===== config.mk =====
export PLATFORM = ihp-sg13g2
export DESIGN_NAME = sine_seq_ctrl
export DESIGN_NICKNAME = d
export VERILOG_FILES = /design/src/rtl/sine_seq_pkg.sv /design/src/rtl/sine_phase_acc.sv /design/src/rtl/sine_seq_ctrl.sv
export SDC_FILE = /design/constraint.sdc
export NUM_CORES = 1
export LEC_CHECK = 0
export BUFFER_PORTS_ARGS = -buffer_cell sg13g2_buf_1
export CAP_MARGIN = 20
export CELL_PAD_IN_SITES_DETAIL_PLACEMENT = 1
export CELL_PAD_IN_SITES_GLOBAL_PLACEMENT = 1
export CORE_MARGIN = 17
export CORE_UTILIZATION = 45
export CTS_CLUSTER_DIAMETER = 80
export CTS_CLUSTER_SIZE = 7
export DETAILED_ROUTE_END_ITERATION = 7
export PLACE_DENSITY = 0.81
export REMOVE_ABC_BUFFERS = 1
export SYNTH_ARGS = -nofsm -noshare
export SYNTH_HDL_FRONTEND = slang
export SYNTH_SLANG_ARGS = --single-unit

===== constraint.sdc =====
create_clock -name clk -period 2.5 [get_ports clk]
set_clock_uncertainty 0.05 [all_clocks]
set_input_delay 0.25 -clock clk [delete_from_list [all_inputs] [get_ports clk]]
set_output_delay 0.25 -clock clk [all_outputs]
set_load 0.02 [all_outputs]

===== src/rtl/sine_seq_pkg.sv =====
// Shared types and default widths for the sine sample sequencer.
package sine_seq_pkg;

  localparam int SEL_W      = 6;
  localparam int ACC_W_DEF  = 16;
  localparam int DATA_W_DEF = 16;
  localparam int CNT_W_DEF  = 8;

  typedef enum logic [1:0] {
    IDLE  = 2'd0,
    RUN   = 2'd1,
    STALL = 2'd2,
    FLUSH = 2'd3
  } state_t;

endpackage


===== src/rtl/sine_phase_acc.sv =====
// Phase accumulator: clears on clr, adds inc when en, flags carry-out as wrap.
module sine_phase_acc #(
  parameter int ACC_W = 16
) (
  input  logic             clk,
  input  logic             rst,
  input  logic             clr,
  input  logic             en,
  input  logic [ACC_W-1:0] inc,
  output logic [ACC_W-1:0] phase,
  output logic             wrap
);

  logic [ACC_W:0] sum;

  assign sum  = {1'b0, phase} + {1'b0, inc};
  // wrap only means something on a cycle where the phase actually advances
  assign wrap = en & sum[ACC_W];

  always_ff @(posedge clk or posedge rst) begin
    if (rst) begin
      phase <= '0;
    end else if (clr) begin
      phase <= '0;
    end else if (en) begin
      phase <= sum[ACC_W-1:0];
    end
  end

endmodule


===== src/rtl/sine_seq_ctrl.sv =====
// Sine sample sequencer: steps the 64:1 mux select, registers the sample and
// hands it downstream with valid/ready, running bursts of whole periods.
module sine_seq_ctrl
  import sine_seq_pkg::*;
#(
  parameter int ACC_W  = ACC_W_DEF,
  parameter int DATA_W = DATA_W_DEF,
  parameter int CNT_W  = CNT_W_DEF
) (
  input  logic              clk,
  input  logic              rst,
  input  logic              start,
  input  logic              stop,
  input  logic [ACC_W-1:0]  freq_word,
  input  logic [CNT_W-1:0]  num_periods,
  output logic [SEL_W-1:0]  sel,
  input  logic [DATA_W-1:0] mux_data,
  output logic [DATA_W-1:0] sample,
  output logic              sample_valid,
  input  logic              sample_ready,
  output logic              busy,
  output logic              done,
  output logic [1:0]        state_dbg
);

  // Handshake: a sample moves downstream on any rising edge where
  // sample_valid and sample_ready are both high; sample holds until then.

  state_t            state_q, state_d;
  logic [ACC_W-1:0]  freq_q;
  logic [CNT_W-1:0]  nper_q;
  logic [CNT_W-1:0]  cnt_q;
  logic [ACC_W-1:0]  phase;
  logic              stop_q;
  logic              done_d;
  logic              adv;
  logic              wrap;
  logic              launch;
  logic              last;

  assign launch = (state_q == IDLE) && start;
  assign adv    = (state_q == RUN) && (!sample_valid || sample_ready);

  sine_phase_acc #(.ACC_W(ACC_W)) u_acc (
    .clk   (clk),
    .rst   (rst),
    .clr   (launch),
    .en    (adv),
    .inc   (freq_q),
    .phase (phase),
    .wrap  (wrap)
  );

  // A wrap closes a period; the run ends there if the burst is complete or a stop is pending.
  assign last = wrap && (((nper_q != '0) && ((cnt_q + CNT_W'(1)) == nper_q)) || stop_q || stop);

  always_comb begin
    state_d = state_q;
    done_d  = 1'b0;
    case (state_q)
      IDLE:  if (start) state_d = RUN;
      RUN: begin
        if (last) begin
          state_d = FLUSH;
        end else if (sample_valid && !sample_ready) begin
          state_d = STALL;
        end
      end
      STALL: if (sample_ready) state_d = RUN;
      FLUSH: begin
        if (!sample_valid || sample_ready) begin
          state_d = IDLE;
          done_d  = 1'b1;
        end
      end
      default: state_d = IDLE;
    endcase
  end

  always_ff @(posedge clk or posedge rst) begin
    if (rst) begin
      state_q      <= IDLE;
      freq_q       <= '0;
      nper_q       <= '0;
      cnt_q        <= '0;
      stop_q       <= 1'b0;
      sample       <= '0;
      sample_valid <= 1'b0;
      done         <= 1'b0;
    end else begin
      state_q <= state_d;
      done    <= done_d;
      if (launch) begin
        freq_q <= freq_word;
        nper_q <= num_periods;
        cnt_q  <= '0;
      end else if (wrap) begin
        cnt_q <= cnt_q + CNT_W'(1);
      end
      if ((state_q == FLUSH) && (state_d == IDLE)) begin
        stop_q <= 1'b0;
      end else if (((state_q == RUN) || (state_q == STALL)) && stop) begin
        stop_q <= 1'b1;
      end
      if (adv) begin
        sample       <= mux_data;
        sample_valid <= 1'b1;
      end else if (sample_ready) begin
        sample_valid <= 1'b0;
      end
    end
  end

  assign sel       = phase[ACC_W-1 -: SEL_W];
  assign busy      = (state_q != IDLE);
  assign state_dbg = state_q;

endmodule


## Yosys cells after proc, flatten, opt, wreduce, memory -nomap -nowiden

Index checks and enable logic that the tools add are counted.

| word-level totals | value |
|---|---|
| flip-flop bits (word level) | 69 |
| input port bits | 45 |
| output and inout bits | 27 |
| logic and storage cells | 53 |

| cells by class | value |
|---|---|
| $add $sub $neg | 2 |
| eq/ne operators | 4 |
| mux-type cells | 16 |
| bitwise logic cells | 1 |
| reductions and logical operators | 21 |

Operators by type and width:

| cell | number |
|---|---|
| 16-bit 2-to-1 mux | 2 |
| 16-bit by 16-bit adder with 17-bit output | 1 |
| 8-bit 2-to-1 mux | 2 |
| 2-bit 2-to-1 mux | 5 |
| 2-bit nonzero test | 5 |
| 8-bit by 1-bit adder with 8-bit output, second input constant | 1 |
| 8-bit == test | 1 |
| 2-bit one-hot mux with 4 select lines | 1 |
| 8-bit nonzero test | 1 |
| 1-bit logical AND | 7 |
| 1-bit 2-to-1 mux | 6 |
| 2-bit == test, second input constant | 2 |
| 2-bit logical NOT | 2 |
| 1-bit logical OR | 4 |
| 2-bit by 1-bit == test with 1-bit output, second input constant | 1 |
| 1-bit logical NOT | 2 |
| 1-bit bitwise AND | 1 |

## Logic depth before layout (Yosys ltp)

Gate-level depths: netlist of the first run.

| depth | value |
|---|---|
| word-level depth | 11 |
| gate-level depth with buffers | 12 |
| depth with buffers taken out | 10 |

## Cells and area by module

A second synthesis of the first run with hierarchy kept.

| unflattened totals | value |
|---|---|
| cell total of the unflattened synthesis | 369 |
| area total of the unflattened synthesis | 6633.3 um^2 |

Modules (own cells, without submodules):

| module | times used | cells each | area an instance (um^2) | seq. area each (um^2) |
|---|---|---|---|---|
| sine_seq_ctrl | 1 | 187 | 4218.4 | 2596.4 |
| sine_phase_acc | 1 | 182 | 2414.9 | 783.8 |

## Worst setup path after synthesis of the first run

No wires, ideal clock.

| path | value |
|---|---|
| kind | register -> register |
| from | register freq_q[1] |
| to | register cnt_q[1] |
| library setup time | 0.122 ns |
| arrival time | 1.756 ns |
| data required time | 2.328 ns |
| setup slack | 0.573 ns |
| stages on the path, launching flop included | 12 |
| clock period less this slack | 1.927 ns |
| path through | dfrbpq_1 > or2_1 > a221oi_1 > o21ai_1 > a21o_2 > a221oi_1 > buf_4 > or3_2 > and4_1 > a21oi_2 > o21ai_1 > mux2_1 |

| on the way | value |
|---|---|
| longest elaborated chain between the ends | 3 |

RTL lines:

| element | RTL line | RTL |
|---|---|---|
| start, declared | sine_seq_ctrl.sv:30 | `logic [ACC_W-1:0] freq_q;` |
| start signal, assigned | sine_seq_ctrl.sv:94 | `freq_q <= freq_word;` |
| 16-bit by 16-bit adder with 17-bit output | sine_phase_acc.sv:16 | `assign sum = {1'b0, phase} + {1'b0, inc};` |
| 1-bit bitwise AND | sine_phase_acc.sv:18 | `assign wrap = en & sum[ACC_W];` |
| 2-bit nonzero test (no line) | n/a |  |
| end signal, assigned | sine_seq_ctrl.sv:98 | `cnt_q <= cnt_q + CNT_W'(1);` |
| end, declared | sine_seq_ctrl.sv:32 | `logic [CNT_W-1:0] cnt_q;` |

Every way passes these cells.
A chain may end at the register's enable or synchronous reset.

## Worst setup path after layout of the first run

| path | value |
|---|---|
| from | register freq_q[1] |
| to | register cnt_q[5] |

Same word-level chain as after synthesis.

==> impl_metrics.toml, run 1 <==
[run_status]
status = "finished with violations"
violations = "fanout limit"

[layout]
layout_common_cells = "buf_1, dfrbpq_1, o21ai_1"
n_antenna_cell = 0
nNetsFinal = 563
syn_to_final_growth_pct = 13.4
fin_util = 0.532
final_common_cell = "buf_1"
drive_above_1_share = 0.0436
fillCellCount = 1032

[sta]
setup_viol = 0
final.setup.tns_ns = 0
slew_viol_final = 0
worst_slack_ns = 0.268
fin_crit_sh = 0.893
final_hold_viol_count = 0
slew_headroom = 0.848
post-route-min-period_ns = 2.23
rsz0062_at_grt = "no"
max_freq_ghz = 0.448
worst_pin_slew_ns = 0.381
drv_fanout = 1

[critical_path]
path_cells = "or2_1 -> a221oi_1 -> o21ai_1 -> a21o_2 -> a221oi_1 -> buf_1 -> o21ai_1 -> nand4_1 -> a21oi_2 -> o21ai_1 -> mux2_1"
path_max_fanout = 7
r2r_cells = 11
crit_cells = 11
rrSetupSlack_ns = 0.27
slowest_delay_ns = 0.24
worstPathRequired_ns = 2.66
slowest_stage = "a221oi_1"
endpoint_kind = "register"
worst_path_dominant_cell_family = "compound AO/OA/AOI/OAI gates"
start_kind = "register"
crit_arrival_ns = 2.39
crit_buf_inv = 1
crit_top_cell = "o21ai_1"
path_class = "register to register"

[clocking]
h-tree-depth = 4
insertion_delay_ns = 0.33
cts_resized = 0
post-cts-setup-buffers = 0
clk_pin_slew_ns = 0.03
root_buffer = "buf_4"
clock-sinks = 69
cts_hold_buf = 0
cts_made_buffers = 17
cts_tree = "built"
cts.path.max_buffers = 2

[floorplanning]
dieHeight_um = 159
fp.dieArea_mm2 = 0.0254
tap_cells = 0
core_region_area_mm2 = 0.0151
fp.dieW_um = 159
start_util = 0.469
rows = 32
num_io_pins = 72

[global_routing]
grt.overflow.total = 0
grt_max_degree = 17
grt_pass1_vias = 3548
antenna_found_initial = 0
grt_pass1_wl_um = 22800
use_metal3 = 0.119
metal4_usage = 0
grt.busiest_layer = "Metal2"
grt_util_all_layers = 0.0761
grtUsagemetal2 = 0.194

[yosys]
ys_ff_latch = 69
ys_seq_area_frac = 0.477
netlist_instances = 427
synth-warning-count = 1
synth.distinct_cells = 30
synthesis.area_mm2 = 0.00708
avgSynthCellArea_um2 = 16.6

[placement]
numPortBuffers = 71
dp_slack_ns = 0.302
hpwl_um = 10800
gp_congestion = 0.520

[run]
maxCapViolations = 0

[power_and_ir_drop]
p_per_area_mw_per_mm2 = 626
p_leak_nw = 429
power_mw = 5.03
ir_worst_vdd_v = 0.00738

[routing]
vias = 3211
ant_nets = 0
routedWlPerCell_um = 26.4
drtIter0Drc = 116
drcViolationCount = 0
first_pass_iters = 4
drt-total-wl_um = 13900
route.metal3.wl_um = 5990
avgViaCountPerCell = 6.09
metal2_length_um = 7700
route.metal4.wl_um = 209

[hold_path]
hold_depth = 3
hp-class = "primary input to register"
==> worst register-to-register path: stages (launching register included) <==
cell and delay, ns:
dfrbpq_1 0.21, or2_1 0.13, a221oi_1 0.24, o21ai_1 0.18
a21o_2 0.18, a221oi_1 0.20, buf_1 0.20, o21ai_1 0.13
nand4_1 0.12, a21oi_2 0.13, o21ai_1 0.16, mux2_1 0.19
==> synth_stat cells <==
| master | instances | share of area |
|---|---|---|
| and2_2 | 1 | 0.0015 |
| a21o_1 | 10 | 0.018 |
| mux2_1 | 45 | 0.12 |
| a21o_2 | 1 | 0.0021 |
| dfrbpq_1 | 69 | 0.48 |
| nand2_1 | 41 | 0.042 |
| inv_1 | 18 | 0.014 |
| a21oi_1 | 15 | 0.019 |
| and3_1 | 5 | 0.0090 |
| nand3_1 | 8 | 0.010 |
| or3_2 | 2 | 0.0041 |
| a22oi_1 | 4 | 0.0061 |
| nor4_1 | 5 | 0.0077 |
| nor2b_1 | 8 | 0.010 |
| xnor2_1 | 13 | 0.027 |
| or2_1 | 2 | 0.0026 |
| a21oi_2 | 2 | 0.0041 |
| nor3_1 | 8 | 0.010 |
| buf_1 | 27 | 0.028 |
| o21ai_1 | 56 | 0.072 |
| nand2b_1 | 5 | 0.0064 |
| buf_8 | 1 | 0.0033 |
| xor2_1 | 9 | 0.018 |
| and4_1 | 3 | 0.0062 |
| a221oi_1 | 5 | 0.010 |
| nor2_1 | 37 | 0.038 |
| or3_1 | 3 | 0.0054 |
| buf_4 | 1 | 0.0021 |
| and2_1 | 20 | 0.026 |
| nand4_1 | 3 | 0.0046 |
==> registers in the layout, indices dropped and copies added (netlist names) <==
signal,count
freq_q,16
sample,16
u_acc.phase,16
cnt_q,8
nper_q,8
state_dbg,2
done,1
sample_valid,1
stop_q,1
==> cell type report <==
cell class	instances	area (um2)	area share
timing repair buffer	101	733	0.0913
sequential	69	3380	0.421
inverter	18	98.0	0.0122
multi-input combinational	311	3370	0.419
clock buffer	17	392	0.0488
clock inverter	11	59.9	0.00746
==> worst paths after layout <==
kind	startpoint	end
min in group asynchronous	rst	sample[13]
max in group asynchronous	rst	u_acc.phase[14]
worst max-delay path	freq_q[1]	cnt_q[5]
worst min register to register	stop_q	stop_q
worst max register to register	freq_q[1]	cnt_q[5]
worst min-delay path	freq_word[9]	freq_q[9]
==> where the power goes <==
part	total [mW]	internal, mW	switching, mW
Combinational	1.76	0.776	0.983
Sequential	2.45	2.16	0.291
Clock	0.822	0.495	0.327
==> stage by stage <==
stage	hold slack (ns)	area (um2)	instances
final	0.0248	8030	527
after global routing	0.0122	8030	527
after CTS	0.0106	8030	527
after detailed placement	0.247	7580	499
after global placement	0.237	7580	499
after floorplan	0.221	6850	398
==> metal layers <==
| metal | vias up | share of wire |
|---|---|---|
| Metal3 | 32 | 0.43 |
| Metal5 | - | 0 |
| Metal2 | 1473 | 0.55 |
| Metal1 | 1706 | - |
| Metal4 | 0 | 0.015 |
==> logic make-up after synthesis <==
logic type | synth area share
multiplexers | 0.115
XOR/XNOR | 0.0451
AND/OR/NAND/NOR | 0.184
AO/OA/AOI/OAI | 0.131
buffers and inverters | 0.0469
flip-flops | 0.477
Note: power is estimated with default switching activity, not from simulation.
==> run 2, diff against run 1 <==
--- a/config.mk
+++ b/config.mk
@@ -5,16 +5,16 @@
 export SDC_FILE = /design/constraint.sdc
 export NUM_CORES = 1
 export LEC_CHECK = 0
-export BUFFER_PORTS_ARGS = -buffer_cell sg13g2_buf_1
 export CAP_MARGIN = 20
 export CELL_PAD_IN_SITES_DETAIL_PLACEMENT = 1
 export CELL_PAD_IN_SITES_GLOBAL_PLACEMENT = 1
 export CORE_MARGIN = 17
-export CORE_UTILIZATION = 45
+export CORE_UTILIZATION = 50
 export CTS_CLUSTER_DIAMETER = 80
 export CTS_CLUSTER_SIZE = 7
 export DETAILED_ROUTE_END_ITERATION = 7
-export PLACE_DENSITY = 0.81
+export DONT_BUFFER_PORTS = 1
+export PLACE_DENSITY = 0.82
 export REMOVE_ABC_BUFFERS = 1
 export SYNTH_ARGS = -nofsm -noshare
 export SYNTH_HDL_FRONTEND = slang
==> constraint.sdc (replaced) <==
create_clock -name clk -period 2.5 [get_ports clk]
set_clock_uncertainty 0.05 [all_clocks]
set_input_delay 0.75 -clock clk [delete_from_list [all_inputs] [get_ports clk]]
set_output_delay 0.75 -clock clk [all_outputs]
set_load 0.02 [all_outputs]
==> impl_metrics.toml, run 2 (synthesis gave the netlist of run 1 again) <==
[critical_path]
path_max_fanout = 6
slowest_stage = "a221oi_1"
path_cells = "or2_1 -> a221oi_1 -> o21ai_1 -> a21o_2 -> a221oi_1 -> buf_1 -> o21ai_1 -> nand4_1 -> a21oi_2 -> o21ai_1 -> mux2_1"
rrSetupSlack_ns = 0.24
crit_arrival_ns = 2.43
slowest_delay_ns = 0.24
endpoint_kind = "register"
worstPathRequired_ns = 2.67
path_class = "register to register"
crit_top_cell = "o21ai_1"
start_kind = "register"

[routing]
metal2_length_um = 7270
drcViolationCount = 0
routedWlPerCell_um = 28.8
route.metal3.wl_um = 5760
route.metal4.wl_um = 206
drt-total-wl_um = 13200
avgViaCountPerCell = 6.57
drtIter0Drc = 176
ant_nets = 0
vias = 3016
first_pass_iters = 5

[global_routing]
grt.overflow.total = 0
grt_util_all_layers = 0.0789
grt_max_degree = 17
grt_pass1_wl_um = 21300
antenna_found_initial = 0
grt_pass1_vias = 3224

[clocking]
cts_made_buffers = 17
h-tree-depth = 4
clk_pin_slew_ns = 0.03
root_buffer = "buf_4"
cts.path.max_buffers = 2
cts_tree = "built"
clock-sinks = 69
insertion_delay_ns = 0.33
cts_resized = 0

[layout]
nNetsFinal = 495
n_antenna_cell = 0
multi_input_comb_area_mm2 = 0.00337
fillCellCount = 889
postLayoutCellArea_mm2 = 0.00754
largest_registers = "freq_q x16, sample x16, u_acc.phase x16"
seq_area_mm2 = 0.00338
syn_to_final_growth_pct = 6.48
final_common_cell = "dfrbpq_1"
drive_above_1_share = 0.0523
layout_common_cells = "dfrbpq_1, o21ai_1, mux2_1"

[sta]
worst_pin_slew_ns = 0.378
rsz0062_at_grt = "no"
post-route-min-period_ns = 2.26
final.setup.tns_ns = 0
slew_viol_final = 0
drv_fanout = 1
final_hold_viol_count = 0
setup_viol = 0
slew_headroom = 0.849
max_freq_ghz = 0.443
fin_crit_sh = 0.903

[power_and_ir_drop]
p_per_area_mw_per_mm2 = 656
ir_worst_vdd_v = 0.00690
power_mw = 4.95
p_leak_nw = 363

[floorplanning]
start_util = 0.527
dieHeight_um = 153
tap_cells = 0
fp.dieArea_mm2 = 0.0234
core_region_area_mm2 = 0.0134
num_io_pins = 72
rows = 30
fp.dieW_um = 153

[run_status]
violations = "fanout limit"
status = "finished with violations"

[placement]
hpwl_um = 10100
gp_congestion = 0.493
placed_area_mm2 = 0.00707
numPortBuffers = 0

[run]
maxCapViolations = 0

[hold_path]
hp-class = "register to register"
[run 2: layout make-up]
type	count	share of cell area
Sequential cell	69	0.448
Multi-Input combinational cell	311	0.447
Clock buffer	17	0.0520
Timing Repair Buffer	33	0.0320
Inverter	18	0.0130
Clock inverter	11	0.00794
[run 2: repair_timing]
action                     CTS  global route
hold buffers                 0             0
setup endpoints to repair    0             4
setup buffers                0             2
[run 2: path summary, 6_finish.rpt]
path	startpoint	endpoint	cells after the start
min in group asynchronous	rst	sample[13]	1
min	u_acc.phase[3]	u_acc.phase[3]	1
max reg2reg	freq_q[1]	cnt_q[1]	11
max in group asynchronous	rst	state_dbg[0]	3
max	freq_q[1]	cnt_q[1]	11
min reg2reg	u_acc.phase[3]	u_acc.phase[3]	1
[run 2: critical path, delay by kind of cell, from the launching register on]
kind | cells | cell delay [ns]
compound gates | 7 | 1.27
buf+inv | 1 | 0.17
flops | 1 | 0.21
mux | 1 | 0.19
simple gates | 2 | 0.26
[run 2: metrics by stage]
stage / hold WS (ns) / cells / setup WS (ns) / utilization
6_report: 0.256 / 459 / 0.242 / 0.561
5_1_grt: 0.275 / 459 / 0.103 / 0.561
4_1_cts: 0.257 / 457 / 0.132 / 0.560
3_5_place_dp: 0.247 / 429 / 0.187 / 0.526
3_3_place_gp: 0.241 / 429 / 0.303 / 0.526
2_1_floorplan: 0.221 / 398 / 0.0285 / -
[run 2: power by group]
group	internal, mW	switching, mW	total (mW)
clock	0.495	0.316	0.812
combinational	0.716	0.841	1.56
sequential	2.16	0.418	2.58
[run 2: layer usage]
layer,part of all wire,GRT usage
Metal5,0,0
Metal4,0.016,0
Metal3,0.44,0.121
Metal2,0.55,0.205
==> run 3, diff against run 2 <==
--- a/config.mk
+++ b/config.mk
@@ -14,7 +14,7 @@
 export CTS_CLUSTER_SIZE = 7
 export DETAILED_ROUTE_END_ITERATION = 7
 export DONT_BUFFER_PORTS = 1
-export PLACE_DENSITY = 0.82
+export PLACE_DENSITY_LB_ADDON = 0.08
 export REMOVE_ABC_BUFFERS = 1
 export SYNTH_ARGS = -nofsm -noshare
 export SYNTH_HDL_FRONTEND = slang
==> impl_metrics.toml, run 3 (synthesis gave the netlist of run 1 again) <==
[run_status]
status = "finished with violations"
violations = "fanout limit"

[routing]
drcViolationCount = 0
drt-total-wl_um = 13200
drtIter0Drc = 159
routedWlPerCell_um = 28.8
avgViaCountPerCell = 6.46
vias = 2950
route.metal4.wl_um = 180
route.metal3.wl_um = 5940
first_pass_iters = 4
ant_nets = 0
metal2_length_um = 7040

[floorplanning]
start_util = 0.527
fp.dieArea_mm2 = 0.0234
core_region_area_mm2 = 0.0134
tap_cells = 0
fp.dieW_um = 153
dieHeight_um = 153
rows = 30
num_io_pins = 72

[power_and_ir_drop]
p_per_area_mw_per_mm2 = 655
ir_worst_vdd_v = 0.00770
pwr-share-comb = 0.310
p_clk_frac = 0.167
p_leak_nw = 369
p_seq_frac = 0.522
switchingPower_mw = 1.56
switching_share = 0.317
cellInternalPower_mw = 3.37

[clocking]
root_buffer = "buf_4"
cts.path.max_buffers = 2
h-tree-depth = 4
clock-sinks = 69
clk_pin_slew_ns = 0.04
cts_made_buffers = 17
cts_tree = "built"
post-cts-setup-buffers = 0
cts_hold_buf = 0
cts_resized = 0
insertion_delay_ns = 0.33

[critical_path]
timing.critical_path.to = "cnt_q[1]"
start_kind = "register"
startpoint = "freq_q[1]"
path_max_fanout = 7
path_class = "register to register"
r2r_end = "cnt_q[1]"
crit_arrival_ns = 2.39
r2r_cells = 11
rrSetupSlack_ns = 0.28
worstReg2RegStart = "freq_q[1]"
endpoint_kind = "register"
worstPathRequired_ns = 2.66

[global_routing]
grt_pass1_wl_um = 21200
grt_max_degree = 17
grt_util_all_layers = 0.0793
antenna_found_initial = 0
grt.overflow.total = 0
grt_pass1_vias = 3265

[hold_path]
hp-class = "register to register"

[layout]
syn_to_final_growth_pct = 6.36
nNetsFinal = 493
fillCellCount = 875
layout_common_cells = "dfrbpq_1, o21ai_1, mux2_1"
n_antenna_cell = 0
drive_above_1_share = 0.0591
largest_registers = "freq_q x16, sample x16, u_acc.phase x16"
final_common_cell = "dfrbpq_1"

[sta]
max_freq_ghz = 0.450
final_hold_viol_count = 0
drv_fanout = 1
setup_viol = 0
whs_ns = 0.258
final.setup.tns_ns = 0
rsz0062_at_grt = "no"
slew_headroom = 0.837
worst_pin_slew_ns = 0.408
slew_viol_final = 0
fin_crit_sh = 0.889
post-route-min-period_ns = 2.22

[placement]
gp_congestion = 0.480
hpwl_um = 10200
numPortBuffers = 0

[run]
maxCapViolations = 0
-- run 3: cell types whose count changed in the layout (fill, tap and decap cells not counted), sizes merged --
cell  delta
buf      -2
-- run 3: area by class of cell --
class | count | area, um2 | area share
Multi-Input combinational cell | 311 | 3370 | 0.447
Inverter | 18 | 98.0 | 0.0130
Clock inverter | 11 | 59.9 | 0.00795
Sequential cell | 69 | 3380 | 0.449
Clock buffer | 17 | 392 | 0.0520
Timing Repair Buffer | 31 | 232 | 0.0308
-- run 3: worst max-delay path, cell delays in order, from the launching register on --
cell and delay, ns:
dfrbpq_1 0.21, or2_1 0.13, a221oi_1 0.23, o21ai_1 0.18, a21o_2 0.18, a221oi_1 0.21
buf_1 0.19, o21ai_1 0.12, nand4_1 0.12, a21oi_2 0.12, o21ai_1 0.16, mux2_1 0.19
-- run 3: routing by layer --
layer | GRT usage | share of wire
Metal2 | 0.199 | 0.53
Metal5 | 0 | 0
Metal4 | 0 | 0.014
Metal3 | 0.126 | 0.45
-- run 3: power by group through the flow --
stage	Clock (mW)	Combinational, mW	Sequential [mW]
global route	0.893	1.72	2.64
finish	0.825	1.53	2.58
CTS	0.840	1.54	2.59
detailed placement	0	1.52	2.60
global placement	0	1.46	2.59
floorplan	0	1.19	2.51
-- run 3: how the worst min path moves through the flow --
stage / startpoint / endpoint / slack, ns / cells after the start
finish: u_acc.phase[3] / u_acc.phase[3] / 0.26 / 1
global placement: u_acc.phase[3] / u_acc.phase[3] / 0.24 / 1
global route: u_acc.phase[3] / u_acc.phase[3] / 0.27 / 1
floorplan: u_acc.phase[3] / u_acc.phase[3] / 0.22 / 1
CTS: stop_q / stop_q / 0.26 / 2
detailed placement: u_acc.phase[3] / u_acc.phase[3] / 0.25 / 1
-- run 3: per-stage QoR --
step	util	cells	instance area [um2]	setup WS, ns	power, mW
2_1_floorplan	-	398	6850	0.0285	3.70
3_3_place_gp	0.526	429	7080	0.412	4.05
3_5_place_dp	0.526	429	7080	0.303	4.13
4_1_cts	0.560	457	7530	0.284	4.97
5_1_grt	0.560	457	7530	0.0682	5.25
6_report	0.560	457	7530	0.276	4.93
